$ cat config.mk
export PLATFORM = asap7
export DESIGN_NAME = step_sequencer
export DESIGN_NICKNAME = d
export VERILOG_FILES = /design/src/rtl/step_pkg.sv /design/src/rtl/step_period_lut.sv /design/src/rtl/step_sequencer.sv
export SDC_FILE = /design/constraint.sdc
export NUM_CORES = 1
export LEC_CHECK = 0
export ABC_AREA = 1
export BUFFER_PORTS_ARGS = -buffer_cell BUFx2_ASAP7_75t_R
export CORE_MARGIN = 1
export CORE_UTILIZATION = 35
export CORNER = TC
export DETAILED_ROUTE_END_ITERATION = 10
export HOLD_SLACK_MARGIN = 3.0
export PLACE_DENSITY_LB_ADDON = 0.1
export SLEW_MARGIN = 20
export SYNTH_ARGS = -nofsm -noshare
export SYNTH_HDL_FRONTEND = slang
export SYNTH_SLANG_ARGS = --single-unit
$ cat constraint.sdc
# times in ps, capacitances in fF
create_clock -name clk -period 500 [get_ports clk]
set_input_delay 25 -clock clk [delete_from_list [all_inputs] [get_ports clk]]
set_output_delay 25 -clock clk [all_outputs]
set_load 0.5 [all_outputs]
$ cat src/rtl/step_pkg.sv
// Speed-code values shared with the speed selector, coil phase patterns and period math.
package step_pkg;

  localparam logic [2:0] SPD_10 = 3'b001;
  localparam logic [2:0] SPD_20 = 3'b010;
  localparam logic [2:0] SPD_30 = 3'b011;
  localparam logic [2:0] SPD_40 = 3'b100;
  localparam logic [2:0] SPD_50 = 3'b101;
  localparam logic [2:0] SPD_60 = 3'b110;

  localparam logic [3:0] PH0 = 4'b0011;
  localparam logic [3:0] PH1 = 4'b0110;
  localparam logic [3:0] PH2 = 4'b1100;
  localparam logic [3:0] PH3 = 4'b1001;

  typedef enum logic {
    ST_IDLE = 1'b0,
    ST_RUN  = 1'b1
  } state_t;

  function automatic logic spd_valid(input logic [2:0] code);
    return (code >= SPD_10) && (code <= SPD_60);
  endfunction

  function automatic logic [3:0] phase_pat(input logic [1:0] ph);
    logic [3:0] pat;
    case (ph)
      2'd0:    pat = PH0;
      2'd1:    pat = PH1;
      2'd2:    pat = PH2;
      default: pat = PH3;
    endcase
    return pat;
  endfunction

  // Clock cycles per full step for rpm code 1..6; callers must not pass 0 or 7.
  function automatic longint calc_period(input int clk_hz, input int steps_per_rev, input int code);
    longint num;
    longint den;
    longint per;
    num = longint'(clk_hz) * longint'(60);
    den = longint'(code) * longint'(10) * longint'(steps_per_rev);
    per = num / den;
    if (per < longint'(2)) per = longint'(2);
    return per;
  endfunction

endpackage

$ cat src/rtl/step_period_lut.sv
// Maps an rpm code to its step period in clock cycles; purely combinational, zero latency.
// Invalid codes return 0 and are never loaded by the sequencer.
module step_period_lut
  import step_pkg::*;
#(
  parameter int CLK_HZ        = 50_000_000,
  parameter int STEPS_PER_REV = 200,
  parameter int CNT_W         = 24
) (
  input  logic [2:0]       code,
  output logic [CNT_W-1:0] period
);

  localparam longint P1 = calc_period(CLK_HZ, STEPS_PER_REV, 1);
  localparam longint P2 = calc_period(CLK_HZ, STEPS_PER_REV, 2);
  localparam longint P3 = calc_period(CLK_HZ, STEPS_PER_REV, 3);
  localparam longint P4 = calc_period(CLK_HZ, STEPS_PER_REV, 4);
  localparam longint P5 = calc_period(CLK_HZ, STEPS_PER_REV, 5);
  localparam longint P6 = calc_period(CLK_HZ, STEPS_PER_REV, 6);
  localparam longint CNT_LIM = longint'(1) << CNT_W;

  // The slowest code has the longest period, so it alone bounds the counter width.
  if (P1 >= CNT_LIM) begin : g_cnt_w_check
    $error("step_period_lut: CNT_W too narrow for the code-1 step period");
  end

  always_comb begin
    period = '0;
    case (code)
      SPD_10:  period = CNT_W'(P1);
      SPD_20:  period = CNT_W'(P2);
      SPD_30:  period = CNT_W'(P3);
      SPD_40:  period = CNT_W'(P4);
      SPD_50:  period = CNT_W'(P5);
      SPD_60:  period = CNT_W'(P6);
      default: period = '0;
    endcase
  end

endmodule

$ cat src/rtl/step_sequencer.sv
// Full-step 4-phase stepper sequencer driven by a 3-bit rpm code; speed/dir apply on step boundaries.
// First step_tick lands per_q cycles after entering RUN; en=0 de-energises on the next edge.
module step_sequencer
  import step_pkg::*;
#(
  parameter int CLK_HZ        = 50_000_000,
  parameter int STEPS_PER_REV = 200,
  parameter int CNT_W         = 24
) (
  input  logic       clk,
  input  logic       rst,
  input  logic       en,
  input  logic       dir,
  input  logic [2:0] speed_in,
  output logic [3:0] coil_out,
  output logic       step_tick,
  output logic       running
);

  state_t           state_q, state_d;
  logic [1:0]       phase_q, phase_d;
  logic [1:0]       phase_nxt;
  logic [CNT_W-1:0] cnt_q, cnt_d;
  logic [CNT_W-1:0] per_q, per_d;
  logic [3:0]       coil_q, coil_d;
  logic             tick_q, tick_d;
  logic [CNT_W-1:0] lut_per;

  step_period_lut #(
    .CLK_HZ       (CLK_HZ),
    .STEPS_PER_REV(STEPS_PER_REV),
    .CNT_W        (CNT_W)
  ) u_lut (
    .code  (speed_in),
    .period(lut_per)
  );

  always_comb begin
    state_d   = state_q;
    phase_d   = phase_q;
    cnt_d     = cnt_q;
    per_d     = per_q;
    coil_d    = coil_q;
    tick_d    = 1'b0;
    phase_nxt = dir ? (phase_q + 2'd1) : (phase_q - 2'd1);

    case (state_q)
      ST_IDLE: begin
        cnt_d  = '0;
        coil_d = en ? phase_pat(phase_q) : 4'b0000;
        if (en && spd_valid(speed_in)) begin
          state_d = ST_RUN;
          per_d   = lut_per;
        end
      end
      ST_RUN: begin
        if (!en) begin
          // Partial step is dropped; phase is kept so re-enable resumes at the same coil pattern.
          state_d = ST_IDLE;
          cnt_d   = '0;
          coil_d  = 4'b0000;
        end else if (cnt_q == per_q - CNT_W'(1)) begin
          phase_d = phase_nxt;
          cnt_d   = '0;
          tick_d  = 1'b1;
          coil_d  = phase_pat(phase_nxt);
          if (spd_valid(speed_in)) per_d = lut_per;
          else                     state_d = ST_IDLE;
        end else begin
          cnt_d  = cnt_q + CNT_W'(1);
          coil_d = phase_pat(phase_q);
        end
      end
      default: state_d = ST_IDLE;
    endcase
  end

  always_ff @(posedge clk) begin
    if (!rst) begin
      state_q <= ST_IDLE;
      phase_q <= '0;
      cnt_q   <= '0;
      per_q   <= '0;
      coil_q  <= 4'b0000;
      tick_q  <= 1'b0;
    end else begin
      state_q <= state_d;
      phase_q <= phase_d;
      cnt_q   <= cnt_d;
      per_q   <= per_d;
      coil_q  <= coil_d;
      tick_q  <= tick_d;
    end
  end

  assign coil_out  = coil_q;
  assign step_tick = tick_q;
  assign running   = (state_q == ST_RUN);

endmodule
==> flow_summary.yaml <==
outcome:
  outcome: "complete, no violations"
worst_setup_path:
  slowest_stage: "OAI21x1"
  critPathMaxStageDelay_ps: 91
  cp_top_family: "simple AND/OR/NAND/NOR gates"
  critical_path_class: "register to register"
  worstSetupEndpointType: "register"
  crit_fanout: 14
  cp_cell_sequence: "NAND2x2 > NOR2x2 > NAND2x2 > NOR2x2 > NAND2x2 > NOR2x1 > OAI21x1 > AND2x2 > NAND3x1 > OAI21x1 > NAND3x1 > AOI21x1"
  ff2ff_setup_slack_ps: 39
  reg2reg_depth: 12
  r2r_start: "per_q[4]$_SDFFE_PN0P_"
  crit_top_cell: "NAND2x2"
  crit_start: "per_q[4]$_SDFFE_PN0P_"
  crit_buf_inv: 0
  start_kind: "register"
  r2r-end: "per_q[4]$_SDFFE_PN0P_"
  critPathArrivalTime_ps: 506
  required_ps: 545
yosys:
  synth_cell_types: 33
  synth-seq-cells: 46
  synth_fp_nets: 430
  synth_area_um2: 53.65
  synth_top_cells_by_area: "DFFHQNx1 (25%), XOR2x2 (12%), NOR2x1 (9.9%)"
  async_flop_share_pct: 0
  synth_flop_cell: "DFFHQNx1"
  ys_seq_area_share_pct: 25.00
  syn_inst: 423
  yosysMostFrequentCell: "NOR2x1"
  yosysWarningCount: 1
  postSynthAreaPerCell_um2: 0.1268
  synth_top_area_cell: "DFFHQNx1"
  synth_top_area_share_pct: 25.00
  synth_common_cells: "NOR2x1 (61), INVx1 (59), DFFHQNx1 (46), XOR2x2 (41), NAND2x1 (35)"
cts:
  cts_setup_buffers: 0
  cts_made_buffers: 5
  htreeDepth: 2
  worstSkewPairLatency_ps: 59
  cts.sinks: 46
  cts-root-buf: "BUFx4"
  cts_hold_buffers: 2
  cts_tree: "built"
  ctsResizeCount: 0
  clk_pin_slew_ps: 27
  cts_max_path_buffers: 2
route:
  vias: 3160
  drt_first_pass_iters: 3
  ant_nets: 0
  wl_um: 893
  vias_per_cell: 5.940
  drt_first_iter_violations: 45
  wl_per_cell_um: 1.679
  drc_errors: 0
floorplan:
  num_rows: 45
  pin_count: 13
  start_util_pct: 35.87
  die_area_um2: 206.8
  fp.dieW_um: 14.38
  core_region_area_um2: 149.6
  fp.dieH_um: 14.38
timing:
  period_minus_slack_ps: 460.8
  max_freq_ghz: 2.170
  hold_viol: 0
  slew_violations: 0
  min_period_over_period_pct: 92.16
  worstMarginPinSlew_ps: 217.3
  holdWs_ps: 7.236
  final-setup-viol-count: 0
  rsz0062_at_grt: "no"
  fin_skew_ps: 3.579
  slew_headroom_pct: 32.10
  fin_setup_tns_ps: 0
global_route:
  m2_usage_pct: 14.13
  grt_use_m3_pct: 10.73
  gr-usage-all-layers_pct: 5.728
  grt_pass1_wl_um: 1508
  top_usage_layer: "M2"
  use_m4_pct: 1.440
  grt_pass1_vias: 3106
  grt-ovfl-total: 0
  grt_max_degree: 19
min_path:
  min_path_type: "input pin to register"
  holdCritStartpoint: "rst"
  min_to: "phase_q[0]$_SDFFE_PN0P_"
  hold_depth: 4
finish:
  nets: 448
  areaGrowthSynthToFinish_pct: 7.528
  antenna_cells: 0
  fin_util_pct: 38.57
  drive_above_1_share_pct: 25.11
  fin_area_um2: 57.69
  layout.cells.non_filler: 532
placement:
  place_inst: 522
  hpwl_um: 733.9
  port_buffers: 12
  placed_area_um2: 56.64
  globalplace.congestion: 0.5289
flow_run:
  maxCapViolCount: 0
power_and_ir_drop:
  power_per_cell_area_mw_per_mm2: 4849
  leakage_nw: 45.76
  peakVddDrop_v: 0.001237
==> layout make-up <==
cell class / count / area, um2
inverter: 61 / 2.726
timing repair buffer: 23 / 1.808
fill: 749 / 91.90
tap: 90 / 2.624
sequential: 46 / 13.41
multi-input combinational: 304 / 36.22
clock buffer: 8 / 0.9040
==> cells in the final DEF (no fill, tap or decap), types with 2 or more instances in the layout <==
cell type / n
INVx1: 59
DFFHQNx1: 46
NAND3x1: 29
OR3x1: 4
NOR2x2: 11
AO21x1: 15
AND4x1: 3
AND2x2: 8
OR4x1: 2
NOR3x1: 8
NAND2x1: 35
AND3x1: 11
XNOR2x2: 10
BUFx4: 5
AOI21x1: 26
BUFx3: 9
OAI21x1: 27
NAND2x2: 4
XOR2x2: 41
NOR2x1: 61
BUFx2: 15
==> per-stage QoR <==
step | worst slack [ps] | power (mW)
CTS | 34.08 | 0.2826
global route | 13.72 | 0.2903
floorplan | 46.84 | 0.2072
detailed placement | 38.65 | 0.2162
finish | 39.19 | 0.2797
global placement | 45.82 | 0.2159
==> worst register-to-register path, stage delays in order, from the launching register on <==
cell and delay [ps]:
DFFHQNx1 71, NAND2x2 36, NOR2x2 27, NAND2x2 36, NOR2x2 27, NAND2x2 20, NOR2x1 20, OAI21x1 23
AND2x2 25, NAND3x1 23, OAI21x1 93, NAND3x1 29, AOI21x1 17
==> per-layer routing <==
layer / vias to the layer above / wire, um
M5: 0 / 19
M7: - / 0
M4: 16 / 28
M3: 60 / 417
M2: 1713 / 427
M6: 0 / 0
M1: 1371 / -
==> state kept, by name, summed over array words and instances, names as in the netlist <==
register   cells
per_q         14
phase_q        2
cnt_q         24
running        1
coil_out       4
step_tick      1
==> worst max path at each step <==
stage	end	slack, ps	cells past startpoint
after global placement	cnt_q[18]$_SDFF_PP0_	46	13
after detailed placement	cnt_q[8]$_SDFF_PP0_	39	13
after global routing	per_q[4]$_SDFFE_PN0P_	14	12
final	per_q[4]$_SDFFE_PN0P_	39	12
after CTS	per_q[4]$_SDFFE_PN0P_	34	12
after floorplan	cnt_q[2]$_SDFF_PP0_	47	13
==> where the power goes <==
part	switching (mW)	total, mW	internal, mW
registers	0.00261	0.114	0.111
logic	0.0598	0.0973	0.0374
clock network	0.0366	0.0687	0.0321
total	0.0990	0.280	0.181
==> cell families (layout without fill, tap and decap cells) <==
kind of cell              after synthesis  in the layout  synth area share [%]
AOI/OAI and AO/OA                      72             72                 14.97
xor gates and xnor gates               52             52                 15.57
buffers and inverters                  73             92                 7.500
DFF                                    46             46                 25.00
and+or+nand+nor                       180            180                 36.96
Note: power is estimated with default switching activity, not from simulation.
